**config.mk**
```make
export PLATFORM = ihp-sg13g2
export DESIGN_NAME = c_merge4_sync
export DESIGN_NICKNAME = d
export VERILOG_FILES = /design/src/rtl/c_ctrl_pkg.sv /design/src/rtl/c_rr_arb4.sv /design/src/rtl/c_merge4_sync.sv
export SDC_FILE = /design/constraint.sdc
export NUM_CORES = 1
export LEC_CHECK = 0
export BUFFER_PORTS_ARGS = -buffer_cell sg13g2_buf_2
export CAP_MARGIN = 20
export CORE_AREA = 20 20 83 86
export DETAILED_ROUTE_END_ITERATION = 16
export DIE_AREA = 0 0 103 106
export GPL_ROUTABILITY_DRIVEN = 0
export PLACE_DENSITY = 0.72
export SYNTH_ARGS = -nofsm -noshare
export SYNTH_HDL_FRONTEND = slang
export SYNTH_SLANG_ARGS = --single-unit
```
**constraint.sdc**
```tcl
create_clock -name clk -period 1.01 [get_ports clk]
set_clock_uncertainty 0.05 [all_clocks]
set_input_delay 0.1515 -clock clk [delete_from_list [all_inputs] [get_ports clk]]
set_output_delay 0.1515 -clock clk [all_outputs]
set_load 0.1 [all_outputs]
```
**src/rtl/c_ctrl_pkg.sv**
```systemverilog
// Shared encodings and defaults for the drive/free selector family.
// Combinational definitions only; no latency and no backpressure.
// Every block that takes a port count defaults to C_NUM_PORTS.
package c_ctrl_pkg;

  localparam int C_NUM_PORTS = 4;

  typedef enum logic [1:0] {
    ST_IDLE  = 2'd0,
    ST_DRIVE = 2'd1,
    ST_WAIT  = 2'd2,
    ST_FREE  = 2'd3
  } ctrlState_t;

endpackage

```
**src/rtl/c_rr_arb4.sv**
```systemverilog
// Round-robin pick: the first request at or after ptr, with wrap-around, wins.
// Latency: combinational, zero cycles.
// Backpressure: none; the caller decides when the grant is consumed.
module c_rr_arb4
  import c_ctrl_pkg::*;
#(
  parameter int NUM_PORTS = C_NUM_PORTS,
  parameter int PTR_W     = $clog2(NUM_PORTS)
) (
  input  logic [NUM_PORTS-1:0] req,
  input  logic [PTR_W-1:0]     ptr,
  output logic [NUM_PORTS-1:0] gnt,
  output logic                 vld
);

  localparam logic [NUM_PORTS-1:0] ONE = NUM_PORTS'(1);

  logic [NUM_PORTS-1:0] reqRot;
  logic [NUM_PORTS-1:0] gntRot;

  // Rotate so ptr sits at bit 0, keep the lowest set bit, then rotate back.
  always_comb begin
    reqRot = '0;
    gnt    = '0;
    for (int i = 0; i < NUM_PORTS; i++) begin
      reqRot[i] = req[(i + int'(ptr)) % NUM_PORTS];
    end
    gntRot = reqRot & (~reqRot + ONE);
    for (int i = 0; i < NUM_PORTS; i++) begin
      gnt[(i + int'(ptr)) % NUM_PORTS] = gntRot[i];
    end
    vld = |req;
  end

endmodule

```
**src/rtl/c_merge4_sync.sv**
```systemverilog
// Merges NUM_PORTS drive/free channels onto one downstream channel, granting one at a time by round-robin.
// Latency: i_drive to o_driveNext is 2 cycles; i_freeNext to o_free is 1 cycle.
// Backpressure: each port holds at most one pending request; repeat requests coalesce and raise o_err.
module c_merge4_sync
  import c_ctrl_pkg::*;
#(
  parameter int NUM_PORTS = C_NUM_PORTS
) (
  input  logic                 clk,
  input  logic                 rstn,
  input  logic [NUM_PORTS-1:0] i_drive,
  output logic [NUM_PORTS-1:0] o_free,
  output logic                 o_driveNext,
  input  logic                 i_freeNext,
  output logic [NUM_PORTS-1:0] o_select,
  output logic                 o_busy,
  output logic                 o_err
);

  localparam int PTR_W = $clog2(NUM_PORTS);

  ctrlState_t           state;
  ctrlState_t           stateNxt;
  logic [NUM_PORTS-1:0] pending;
  logic [NUM_PORTS-1:0] pendingNxt;
  logic [NUM_PORTS-1:0] clrMask;
  logic [NUM_PORTS-1:0] arbGnt;
  logic [NUM_PORTS-1:0] selNxt;
  logic                 arbVld;
  logic [PTR_W-1:0]     rrPtr;
  logic [PTR_W-1:0]     rrPtrNxt;
  logic [PTR_W-1:0]     selIdx;
  logic                 freeExpected;
  logic                 errNxt;

  c_rr_arb4 #(
    .NUM_PORTS(NUM_PORTS),
    .PTR_W    (PTR_W)
  ) uArb (
    .req(pending),
    .ptr(rrPtr),
    .gnt(arbGnt),
    .vld(arbVld)
  );

  always_ff @(posedge clk or negedge rstn) begin
    if (!rstn) begin
      state <= ST_IDLE;
    end else begin
      state <= stateNxt;
    end
  end

  // o_select doubles as the latched grant for the whole DRIVE..FREE span.
  always_comb begin
    stateNxt = state;
    selNxt   = o_select;
    case (state)
      ST_IDLE: begin
        if (arbVld) begin
          stateNxt = ST_DRIVE;
          selNxt   = arbGnt;
        end
      end
      ST_DRIVE: stateNxt = i_freeNext ? ST_FREE : ST_WAIT;
      ST_WAIT:  if (i_freeNext) stateNxt = ST_FREE;
      ST_FREE:  stateNxt = ST_IDLE;
      default:  stateNxt = ST_IDLE;
    endcase
    if (stateNxt == ST_IDLE) begin
      selNxt = '0;
    end
  end

  always_comb begin
    selIdx = '0;
    for (int k = 0; k < NUM_PORTS; k++) begin
      if (o_select[k]) selIdx = PTR_W'(k);
    end
  end

  always_comb begin
    freeExpected = (state == ST_DRIVE) || (state == ST_WAIT);
    clrMask      = (freeExpected && i_freeNext) ? o_select : '0;
    // A fresh request landing on the clearing edge survives as a new request.
    pendingNxt   = (pending & ~clrMask) | i_drive;
    errNxt       = o_err
                 | (|(i_drive & pending & ~clrMask))
                 | (i_freeNext && !freeExpected);
    rrPtrNxt     = rrPtr;
    if (state == ST_FREE) begin
      rrPtrNxt = (selIdx == PTR_W'(NUM_PORTS - 1)) ? '0 : selIdx + PTR_W'(1);
    end
  end

  always_ff @(posedge clk or negedge rstn) begin
    if (!rstn) begin
      pending     <= '0;
      rrPtr       <= '0;
      o_err       <= 1'b0;
      o_select    <= '0;
      o_driveNext <= 1'b0;
      o_free      <= '0;
      o_busy      <= 1'b0;
    end else begin
      pending     <= pendingNxt;
      rrPtr       <= rrPtrNxt;
      o_err       <= errNxt;
      o_select    <= selNxt;
      o_driveNext <= (stateNxt == ST_DRIVE);
      o_free      <= (stateNxt == ST_FREE) ? selNxt : '0;
      o_busy      <= (stateNxt != ST_IDLE);
    end
  end

endmodule

```
# After elaboration in Yosys (flattened, before gate mapping)
# Index checks and enable logic that the tools add are counted.
# Widths: inputs -> output; s select.
[word_totals]
regBits = 19
in_bits = 7
out_inout_bits = 11
[classes]
n_addsub = 5
magnitude_cmp = 8
n_eq_ne = 6
muxes = 35
bitwise_logic = 13
reduce_logical = 16
[op_table]
columns = ["operator", "n"]
rows = [
  ["$and 4x4->4", 5],
  ["$mux 4", 5],
  ["$mux 1", 13],
  ["$bwmux 4", 3],
  ["$lt 3x4->1 const B", 3],
  ["$mux 2", 5],
  ["$ge 3x1->1 const B", 3],
  ["$bmux 1 s2", 4],
  ["$demux 1 s2", 4],
  ["$eq 2x2->1 const B", 4],
  ["$not 4->4", 2],
  ["$pmux 2 s4", 1],
  ["$reduce_or 4->1", 2],
  ["$logic_and 1x1->1", 6],
  ["$reduce_or 2->1", 3],
  ["$add 2x2->2 const A", 2],
  ["$add 4x1->4 const B", 1],
  ["$eq 2x1->1 const B", 2],
  ["$logic_not 2->1", 2],
  ["$or 4x4->4", 1],
  ["$and 1x1->1 const A", 3],
  ["$lt 2x3->1 const B", 1],
  ["$add 1x2->2 const A", 1],
  ["$add 2x1->2 const B", 1],
  ["other kinds (5)", 6],
]

# Depth between registers and ports, before layout
# Gate-level depths: netlist of the first run.
[depth]
word_depth = 17
ltp_mapped = 6
mapped_depth_nobuf = 5

# Hierarchy
# Synthesis of the first run repeated with hierarchy kept, for this count alone.
[hier_totals]
cells_unflattened = 95
hier_area_um2 = 1625.7
[by_module_without_submodules]
columns = ["mod", "n_inst", "cells_per_inst", "area_each_um2"]
rows = [
  ["c_merge4_sync", 1, 74, 1420.7],
  ["c_rr_arb4", 1, 21, 205.0],
]

# Least setup slack after synthesis of the first run
# No wires, ideal clock.
[synth_timing]
kind = "register to register"
startpoint = "register o_select[3]"
endpoint = "register o_err"
setup_ns = 0.124
arrival_time_ns = 0.940
setup_slack_ns = -0.104
path_stages_with_launch = 5
n_path_buf = 0
period_less_slack_ns = 1.114
cell_sequence = "dfrbpq_1 -> and3_2 -> nor3_2 -> nor4_2 -> o21ai_1"
[synth_via]
elab_chain_len = 6
[synth_lines]
columns = ["item", "line_no", "rtl"]
rows = [
  ["from (decl)", "c_merge4_sync.sv:15", "output logic [NUM_PORTS-1:0] o_select,"],
  ["from (signal assigned)", "c_merge4_sync.sv:109", "o_select <= selNxt;"],
  ["$mux 4", "c_merge4_sync.sv:84", "clrMask = (freeExpected && i_freeNext) ? o_select : '0;"],
  ["$not 4->4", "c_merge4_sync.sv:88", "| (|(i_drive & pending & ~clrMask))"],
  ["$and 4x4->4", "c_merge4_sync.sv:88", ""],
  ["$reduce_or 4->1", "c_merge4_sync.sv:88", ""],
  ["$or 1x1->1", "c_merge4_sync.sv:88", ""],
  ["$or 1x1->1", "c_merge4_sync.sv:89", "| (i_freeNext && !freeExpected);"],
  ["named net errNxt", "c_merge4_sync.sv:34", "logic errNxt;"],
  ["to (signal assigned)", "c_merge4_sync.sv:108", "o_err <= errNxt;"],
  ["to (decl)", "c_merge4_sync.sv:17", "output logic o_err"],
]
# The timed path passes the listed nets, and every way through them passes these cells.
# A chain may end at the register's enable or synchronous reset.

# Worst setup path in the final report of the first run
[layout_timing]
startpoint = "register pending[3]"
endpoint = "register o_select[1]"
[layout_via]
elab_chain_len = 12
elab_cells_between_ends = 25
classes_between = "add/sub: 1; mux: 19; bitwise: 3; reduce/logical: 2"
[layout_lines]
columns = ["item", "line_no", "rtl"]
rows = [
  ["from (decl)", "c_merge4_sync.sv:24", "logic [NUM_PORTS-1:0] pending;"],
  ["from (signal assigned)", "c_merge4_sync.sv:106", "pending <= pendingNxt;"],
  ["$bmux 1 s2", "c_rr_arb4.sv:26", "reqRot[i] = req[(i + int'(ptr)) % NUM_PORTS];"],
  ["$mux 1 (not written as such)", "c_rr_arb4.sv:26", ""],
  ["$not 4->4 or $mux 1 (tied branches)", "c_rr_arb4.sv:28, c_rr_arb4.sv:26", ""],
  ["$add 4x1->4 or $not 4->4 (tied branches)", "c_rr_arb4.sv:28", "gntRot = reqRot & (~reqRot + ONE);"],
  ["$and 4x4->4 or $add 4x1->4 (tied branches)", "c_rr_arb4.sv:28", ""],
  ["$and 4x4->4 (on tied branches)", "--", ""],
  ["$bwmux 4 (3 in series)", "c_rr_arb4.sv:30", "gnt[(i + int'(ptr)) % NUM_PORTS] = gntRot[i];"],
  ["$mux 4", "c_merge4_sync.sv:60", "if (arbVld) begin"],
  ["$mux 4", "c_merge4_sync.sv:58", "case (state)"],
  ["$mux 4 (*)", "c_merge4_sync.sv:70", "if (stateNxt == ST_IDLE) begin"],
  ["named net selNxt[1]", "c_merge4_sync.sv:28", "logic [NUM_PORTS-1:0] selNxt;"],
]
# The timed path passes the listed nets; every way through them passes the cells marked *. The select of a mux whose other input is x is not followed.

==> results.md, run 1 <==
* Area growth syn-to-layout at 32.01%
* Min Hold Slack at 0.08234 ns
* DPL Wire Length at between 2000 and 2500 µm
* Sequential share of the synthesized area at between 50% and 60%
* Max-fanout violation count at 0
* # diodes at 0
* Cells after Synth at 91
* Nets at ~150
* Placed Area at 1918 µm²
* Failing checks: setup timing
* Fillers at between 150 and 200
* WP data arrival at around 1.1 ns
* Power Density at approximately 1300 nW/µm²
* Final hold violation count at 0
* Crit path kind: reg -> reg
* Routed WL at 3280 µm
* Cell area after layout at 2110 µm²
* ANT nets after route at 0
* Number of antenna violations at the first check in global routing at 0
* Die area at 10920 µm²
* Total grt overflow at 0
* H-Tree Depth at 2
* CTS Hold Buffers Added at 0
* Vias per std cell at 5.646
* Reg clk slew, reported paths at 0.06 ns
* Via count at 830
* Post-DR wirelength/cell at 22.31 µm
* Tap cells at 0
* First-pass GRT wire length at between 4000 and 5000 µm
* Share of post-route cells with drive strength above 1 at 31.97%
* Worst setup EP type: register
* Min cycle time layout at 1.048 ns
* Flops & latches, synth at 19
* Syn avg cell area at 17.57 µm²
* Initial Utilization at 42.36%
* Yosys warning count at 1
* Initial DRC count at 65
* Non-Filler Instances at between 100 and 150
* Clk Latency, worst-skew pair at 0.19 ns
* Peak VDD IR at 7.666 mV
* FP Rows at 16
* Max Cap Viol at 0
* Port Buffers at 17
* Clock buffer depth at 2
* Inst Count DP at around 130
* Sink Count at 19
* Die outline width at 103 µm
* TritonCTS Buffers at 5
* RSZ-0062 raised after global routing: true
* Max Fclk at around 950 MHz
* Pre-antenna DRT Iters at 4
* Final core occ at 55.91%
* Overall Global Routing Usage at a little over 4%
* CP Max Fanout at 3
* Prevailing post-synth register cell: dfrbpq_1
* Power Total at approximately 2.7 mW
* Most frequent cells in the layout: 28 x buf_1, 26 x buf_2, 13 x inv_1
* Yosys cell types at 24
* Slew Viols, Final at 0
* Outcome: finished with violations
* Vias in the first global route at 795
* Rel. slew slack at 91.26%
* Final WS setup at -0.03787 ns
* Startpoint Class: register
* Total core area at 3774 µm²
* LEAKAGE at 119.1 nW
* Setup violators final at 3
* Final Cycle Share at 103.7%
* I/O Pins at 18
* Root Buffer Master: buf_2
* Min-delay worst type: in -> reg
* Largest net degree at the start of global routing at 9
* Die Y at 106 µm
* Worst Path Required at 1.02 ns
* # DRC at 0
* CTS tree: done
* Commonest non-fill, non-tap cell in the layout: buf_1
* Post-synthesis cell area at ~1600 µm²
* Syn_nets at 98
* Worst-margin pin slew at 0.2191 ns
## power by group
| part | switching (mW) | internal [mW] |
|---|---|---|
| clock | 0.154 | 0.112 |
| combinational | 0.688 | 0.388 |
| sequential | 0.0780 | 1.26 |
| total | 0.920 | 1.76 |
## path summary, 6_finish.rpt
check	from	end	slack, ns	cells past startpoint
max	pending[3]	o_select[1]	-0.04	6
min	i_drive[2]	pending[2]	0.08	3
max reg2reg	pending[3]	o_select[1]	-0.04	6
min reg2reg	o_select[0]	o_free[0]	0.27	1
max in group asynchronous	rstn	o_select[0]	0.53	2
min in group asynchronous	rstn	pending[0]	0.16	1
## what timing repair did
| item | in CTS | in global routing |
|---|---|---|
| resized for setup | 6 | 13 |
| setup buffers | 2 | 6 |
| setup endpoints to repair | 4 | 7 |
| pin swaps | 6 | 12 |
## Yosys cell counts (2+ instances only)
master,number,share of area (%)
dfrbpq_1,19,58
inv_1,12,4.1
nand2_1,9,4.1
o21ai_1,9,5.1
a21oi_1,8,4.5
a21o_1,5,4.0
nor2_1,4,1.8
and2_1,3,1.7
or2_1,3,1.7
nand2b_1,2,1.1
nand3_1,2,1.1
nor2b_1,2,1.1
nor3_1,2,1.1
## stage by stage
| stage | setup WS [ns] | TNS [ns] |
|---|---|---|
| after detailed placement | -0.02963 | -0.08153 |
| after floorplan | 0.03479 | 0 |
| after CTS | -0.004967 | -0.008286 |
| after global routing | -0.07637 | -0.3653 |
| final | -0.03787 | -0.08002 |
| after global placement | -0.001096 | -0.001096 |
## final cells by class
cell class / count / area [µm²] / share of cell area (%)
clock inverter: 1 / 5.443 / 0.2580
multi-input combinational: 59 / 607.8 / 28.80
clock buffer: 6 / 52.62 / 2.494
sequential: 19 / 945.3 / 44.80
inverter: 12 / 65.32 / 3.095
timing repair buffer: 50 / 433.6 / 20.55
## worst max-delay path, stage by stage (launching register included)
cell and delay [ns]:
dfrbpq_2 0.20, or4_1 0.24, buf_2 0.10, a21oi_2 0.07, a21o_1 0.09, buf_1 0.07, nor2b_1 0.08
## cell families after synthesis
family / count (synthesis) / synth area share [%]
AND/OR/NAND/NOR: 34 / 20.09
AO/OA/AOI/OAI: 24 / 15.21
flip-flops: 19 / 58.23
buffers and inverters: 13 / 5.562
XOR/XNOR: 1 / 0.9081
## layer usage
metal	GRT usage (%)	routed length (µm)	up-vias
Metal4	0.1379	270	0
Metal3	5.530	1291	38
Metal1	-	-	431
Metal2	11.82	1718	361
Metal5	0	0	-
## flip-flops by register name, summed over array words and instances, names as in the netlist
register     cells
o_free           4
o_select         4
pending          4
rrPtr            2
state            2
o_busy           1
o_driveNext      1
o_err            1
No activity file was read; power rests on OpenSTA's default activity.
==> run 2, diff against run 1 <==
PLACE_DENSITY = not set   (was 0.72)
PLACE_DENSITY_LB_ADDON = 0.05   (was not set)
==> run 2 against run 1 <==
Effect of this change: the run still ends with setup timing unresolved; final cell count fell by 4.1%; cell area is 4.0% lower; non-clock buffer count decreased by 6; sequential share of layout area rose by 1.6 points; global-route usage is 0.29 points higher.
==> results.md, run 2 (same netlist as run 1, synthesis figures left out) <==
* Outcome: finished with violations (unchanged)
* Failing checks: setup timing (unchanged)
* Nets at 148 (was 154)
* Max Cap Viol at 0 (unchanged)
* Pre-antenna DRT Iters at 4 (unchanged)
* Max incr delay on CP at 0.21 ns (was 0.24 ns)
* Post-Route Setup TNS at -0.09707 ns (was -0.08002 ns)
* DPL Wire Length at 2378 µm (was 2458 µm)
* Clock buffer depth at 2 (unchanged)
* Startpoint Class: register (unchanged)
* Sink Count at 19 (unchanged)
* Peak VDD IR at 9.937 mV (was 7.666 mV)
* Port Buffers at 17 (unchanged)
* Worst setup EP type: register (unchanged)
* Clk Latency, worst-skew pair at 0.19 ns (about the same)
* Share of post-route cells with drive strength above 1 at 29.79% (was 31.97%)
* Sequence of cells on the critical path: xor2_1 > and2_2 > buf_1 > buf_1 > and2_1 > o21ai_1 (was or4_1 > buf_2 > a21oi_2 > a21o_1 > buf_1 > nor2b_1)
* CP Max Fanout at 4 (was 3)
* Routed WL at 3164 µm (was 3280 µm)
* Via count at 755 (was 830)
* Number of antenna violations at the first check in global routing at 0 (unchanged)
* DRT Metal2 WL at 1737 µm (was 1718 µm)
* Min-delay worst type: in -> reg (unchanged)
* Die area at 10920 µm² (unchanged)
* Die Y at 106 µm (unchanged)
* Highest routed layer: Metal4 (unchanged)
* Worst Path Buf+Inv at 2 (unchanged)
* Final Cycle Share at 103.8% (was 103.7%)
* Area growth syn-to-layout at 26.67% (was 32.01%)
* Worst-margin pin slew at 0.2169 ns (was 0.2191 ns)
* Most frequent cells in the layout: 27 x buf_2, 23 x buf_1, 14 x dfrbpq_1 (was 28 x buf_1, 26 x buf_2, 13 x inv_1)
* Crit path max-delay family: simple AND/OR/NAND/NOR gates (unchanged)
* Initial Utilization at 42.36% (unchanged)
* I/O Pins at 18 (unchanged)
* Vias in the first global route at 773 (was 795)
* First-pass GRT wire length at 4838 µm (unchanged)
* CTS tree: done (unchanged)
* Largest net degree at the start of global routing at 9 (unchanged)
* Critical path's slowest cell: dfrbpq_2 (was or4_1)
* Commonest non-fill, non-tap cell in the layout: buf_2 (was buf_1)
* Power Density at 1306 nW/µm² (was 1269 nW/µm²)
* Worst Path Required at 1.04 ns (was 1.02 ns)
* Most frequent CP cell: buf_1
* Root Buffer Master: buf_2 (unchanged)
* LEAKAGE at 117.4 nW (was 119.1 nW)
* ANT nets after route at 0 (unchanged)
* Max Fclk at 953.5 MHz (was 954.3 MHz)
* Tap cells at 0 (unchanged)
* RSZ-0062 raised after global routing: true (unchanged)
* Slew Viols, Final at 0 (unchanged)
* H-Tree Depth at 2 (unchanged)
* Total core area at 3774 µm² (unchanged)
* FP Rows at 16 (unchanged)
* # DRC at 0 (unchanged)
* Reg clk slew, reported paths at 0.06 ns (about the same)
* Post-DR wirelength/cell at 22.44 µm (was 22.31 µm)
* Min cycle time layout at 1.049 ns (was 1.048 ns)
* Max-fanout violation count at 0 (unchanged)
* Overall Global Routing Usage at 4.412% (was 4.123%)
* Initial DRC count at 49 (was 65)
* Min Hold Slack at 0.06700 ns (was 0.08234 ns)
* Top flop regs: o_free (4), o_select (4), pending (4) (unchanged)
* Rel. slew slack at 91.35% (was 91.26%)
* Crit path kind: reg -> reg (unchanged)
* DR WL Metal3 at 1343 µm (was 1291 µm)
* TritonCTS Buffers at 5 (unchanged)
* Power Total at 2.644 mW (was 2.677 mW)
* # diodes at 0 (unchanged)
* Final hold violation count at 0 (unchanged)
* Vias per std cell at 5.355 (was 5.646)
* WP data arrival at 1.08 ns (was 1.06 ns)
* Footprint of the multi-input gates at 602.4 µm² (was 607.8 µm²)
* Fillers at 224 (was 196)
* Pre-CTS setup slack at -0.07162 ns (was -0.02963 ns)
* Final WS setup at -0.03879 ns (was -0.03787 ns)
* Routed wl Metal4 at 83 µm (was 270 µm)
* Total grt overflow at 0 (unchanged)
* Die outline width at 103 µm (unchanged)
* Setup violators final at 3 (unchanged)
* Reg area at 939.9 µm² (was 945.3 µm²)
-- run 2: cell count changes in the layout (fill, tap and decap cells not counted), sizes merged --
cell  previous run  this run
buf             56        50
-- run 2: worst reg2reg max path: cells and delay by family, from the launching register on --
| family | cells | stage delay (ns) |
|---|---|---|
| flip-flops | 1 | 0.21 |
| AO/OA/AOI/OAI | 1 | 0.06 |
| buffers and inverters | 2 | 0.15 |
| XOR/XNOR | 1 | 0.20 |
| AND/OR/NAND/NOR | 2 | 0.27 |
-- run 2: worst paths after layout --
check	from	endpoint	slack, ns	cells past startpoint
worst max-delay path	state[1]	pending[0]	-0.04	6
worst min-delay path	i_drive[2]	pending[2]	0.07	3
worst max register to register	state[1]	pending[0]	-0.04	6
worst min register to register	o_select[3]	o_select[3]	0.27	2
max in group asynchronous	rstn	o_select[0]	0.59	2
min in group asynchronous	rstn	o_free[3]	0.12	1
-- run 2: per-layer routing --
layer | track usage [%] | up-vias
Metal3 | 6.912 | 14
Metal2 | 11.40 | 322
Metal1 | - | 419
Metal5 | 0 | -
Metal4 | 0 | 0
-- run 2: stage by stage --
step	std cells	utilization, %	instance area (µm²)
floorplan	91	-	1602
global route	141	53.65	2025
finish	141	53.65	2025
global placement	128	50.10	1891
CTS	140	52.98	1999
detailed placement	128	50.10	1891
-- run 2: layout make-up --
type | count | area share [%]
Clock inverter | 1 | 0.2688
Clock buffer | 6 | 2.599
Inverter | 12 | 3.226
Sequential cell | 19 | 46.42
Timing Repair Buffer | 44 | 17.74
Multi-Input combinational cell | 59 | 29.75
-- run 2: report_power, final --
part           internal (mW)  switching (mW)
clock network          0.112           0.157
logic                  0.365           0.682
registers               1.25          0.0754
total                   1.73           0.914
-- run 2: timing repair --
item	in CTS	in global routing
endpoints found under the setup margin	3	12
endpoints found under the hold margin	0	0
resized for setup	6	5
hold buffers	0	0
setup buffers	5	1
pin swaps	4	1
==> run 3, diff against run 2 <==
CORE_AREA = 30 30 93 96   (was 20 20 83 86)
CTS_CLUSTER_SIZE = 6   (was not set)
DIE_AREA = 0 0 123 126   (was 0 0 103 106)
==> run 3 against run 2 <==
Effect of this change: the flow still finishes with violations (setup timing); largest power group unchanged; power down 0.71%; fmax up 3.0%; sequential cell count unchanged; via count up 0.13%; critical path depth down 1; final cell count down 4.3%; global-route usage down 1.2 points; highest routed layer unchanged; critical path type unchanged; die area up 42%; sequential share of layout area up 0.76 points; clock power up 6%; register-to-register slack better by 0.03 ns.
==> results.md, run 3 (same netlist as run 1, synthesis figures left out) <==
* Pre-antenna DRT Iters at 4 (unchanged)
* Power Density at 1318 nW/µm² (was 1306 nW/µm²)
* Die Y at 126 µm (was 106 µm)
* Port Buffers at 17 (unchanged)
* Setup violators final at 1 (was 3)
* Critical path's slowest cell: dfrbpq_1 (was dfrbpq_2)
* Vias per std cell at 5.600 (was 5.355)
* Largest net degree at the start of global routing at 9 (unchanged)
* # diodes at 0 (unchanged)
* Root Buffer Master: buf_2 (unchanged)
* Outcome: finished with violations (unchanged)
* Max-fanout violation count at 0 (unchanged)
* Worst setup EP type: register (unchanged)
* WP data arrival at 1.04 ns (was 1.08 ns)
* Vias in the first global route at 787 (was 773)
* TritonCTS Buffers at 5 (unchanged)
* Final hold violation count at 0 (unchanged)
* Worst-margin pin slew at 0.2404 ns (was 0.2169 ns)
* Slew Viols, Final at 0 (unchanged)
* Reg area at 939.9 µm² (unchanged)
* ANT nets after route at 0 (unchanged)
* Startpoint Class: register (unchanged)
* CP Max Fanout at 3 (was 4)
* Routed wl Metal4 at 49 µm (was 83 µm)
* Max incr delay on CP at 0.21 ns (about the same)
* Footprint of the multi-input gates at 595.1 µm² (was 602.4 µm²)
* Min Hold Slack at 0.05926 ns (was 0.06700 ns)
* Reg clk slew, reported paths at 0.07 ns (was 0.06 ns)
* Min cycle time layout at 1.019 ns (was 1.049 ns)
* Share of post-route cells with drive strength above 1 at 31.11% (was 29.79%)
* CTS Hold Buffers Added at 0 (unchanged)
* Top flop regs: o_free (4), o_select (4), pending (4) (unchanged)
* Sink Count at 19 (unchanged)
* Routed WL at 3398 µm (was 3164 µm)
* H-Tree Depth at 2 (unchanged)
* Rel. slew slack at 90.41% (was 91.35%)
* Total grt overflow at 0 (unchanged)
* Total core area at 4010 µm² (was 3774 µm²)
* Worst Path Buf+Inv at 1 (was 2)
* Max Fclk at 981.7 MHz (was 953.5 MHz)
* Failing checks: setup timing (unchanged)
* # DRC at 0 (unchanged)
* Final Cycle Share at 100.9% (was 103.8%)
* Reg-to-reg slack, setup at -0.009 ns (was -0.04 ns)
* Nets at 142 (was 148)
* Clk Latency, worst-skew pair at 0.21 ns (was 0.19 ns)
* Die area at 15500 µm² (was 10920 µm²)
* DRT Metal2 WL at 1803 µm (was 1737 µm)
* DPL Wire Length at 2687 µm (was 2378 µm)
* Highest routed layer: Metal4 (unchanged)
* RSZ-0062 raised after global routing: true (unchanged)
* Fillers at 238 (was 224)
* Overall Global Routing Usage at 3.163% (was 4.412%)
* Most frequent cells in the layout: 27 x buf_2, 16 x buf_1, 14 x dfrbpq_1 (was 27 x buf_2, 23 x buf_1, 14 x dfrbpq_1)
* Die outline width at 123 µm (was 103 µm)
* Pre-CTS setup slack at -0.01535 ns (was -0.07162 ns)
* First-pass GRT wire length at 5104 µm (was 4838 µm)
* Min-delay worst type: in -> reg (unchanged)
* DR WL Metal3 at 1545 µm (was 1343 µm)
* Initial DRC count at 28 (was 49)
* I/O Pins at 18 (unchanged)
* Initial Utilization at 39.86% (was 42.36%)
* Worst Path Required at 1.03 ns (was 1.04 ns)
* Post-DR wirelength/cell at 25.17 µm (was 22.44 µm)
* Clock buffer depth at 2 (unchanged)
* Crit path max-delay family: compound AO/OA/AOI/OAI gates (was simple AND/OR/NAND/NOR gates)
* Tap cells at 0 (unchanged)
* Final WS setup at -0.008668 ns (was -0.03879 ns)
* Number of antenna violations at the first check in global routing at 0 (unchanged)
* Crit path kind: reg -> reg (unchanged)
* CTS tree: done (unchanged)
* LEAKAGE at 136.3 nW (was 117.4 nW)
* Max Cap Viol at 0 (unchanged)
* Non-Filler Instances at 135 (was 141)
* Post-Route Setup TNS at -0.008668 ns (was -0.09707 ns)
* Sequence of cells on the critical path: o21ai_1 > a21o_1 > nand4_1 > buf_1 > a21oi_1 (was xor2_1 > and2_2 > buf_1 > buf_1 > and2_1 > o21ai_1)
* Via count at 756 (was 755)
* Commonest non-fill, non-tap cell in the layout: buf_2 (unchanged)
* Peak VDD IR at 10.08 mV (was 9.937 mV)
* Inst Count DP at 127 (was 128)
* Area growth syn-to-layout at 24.63% (was 26.67%)
* FP Rows at 17 (was 16)
## run 3: cell count changes in the layout (fill, tap and decap cells not counted), sizes merged
| cell | previous run | this run |
|---|---|---|
| buf | 50 | 44 |
## run 3: routing by layer
layer   vias up  track usage, %
Metal1      406               -
Metal2      338           7.918
Metal3       12           5.088
Metal4        0               0
Metal5        -               0
## run 3: layout make-up
cell class	count	area share, %
sequential	19	47.18
multi-input combinational	59	29.87
clock inverter	1	0.2732
inverter	12	3.370
clock buffer	6	2.641
timing repair buffer	38	16.67
## run 3: where the power goes
group          switching (mW)  internal (mW)  total (mW)
Sequential             0.0825           1.25        1.33
Clock                   0.172          0.112       0.284
Combinational           0.652          0.354        1.01
Total                   0.906           1.72        2.62
## run 3: timing repair
action / in CTS / in global routing
pin swaps: 2 / 5
gates resized for setup: 7 / 5
setup endpoints to repair: 4 / 6
setup buffers: 1 / 0
## run 3: worst paths after layout
path / start / end / cells past startpoint
hold / removal: i_drive[2] / pending[2] / 3
min in group asynchronous: rstn / o_free[3] / 1
setup reg to reg: pending[3] / o_select[2] / 5
setup / recovery: pending[3] / o_select[2] / 5
max in group asynchronous: rstn / o_free[1] / 2
hold reg to reg: o_select[3] / o_select[3] / 2
## run 3: stage by stage
step	area, µm²	total power, mW	util [%]
2_1_floorplan	1602	1.982	-
3_3_place_gp	1883	2.297	46.97
3_5_place_dp	1883	2.298	46.97
4_1_cts	1970	2.608	49.14
5_1_grt	1992	2.754	49.68
6_report	1992	2.625	49.68
## run 3: worst register-to-register path, stage by stage, from the launching register on
cell and delay [ns]:
dfrbpq_1 0.21, o21ai_1 0.14, a21o_1 0.14, nand4_1 0.16, buf_1 0.11, a21oi_1 0.08
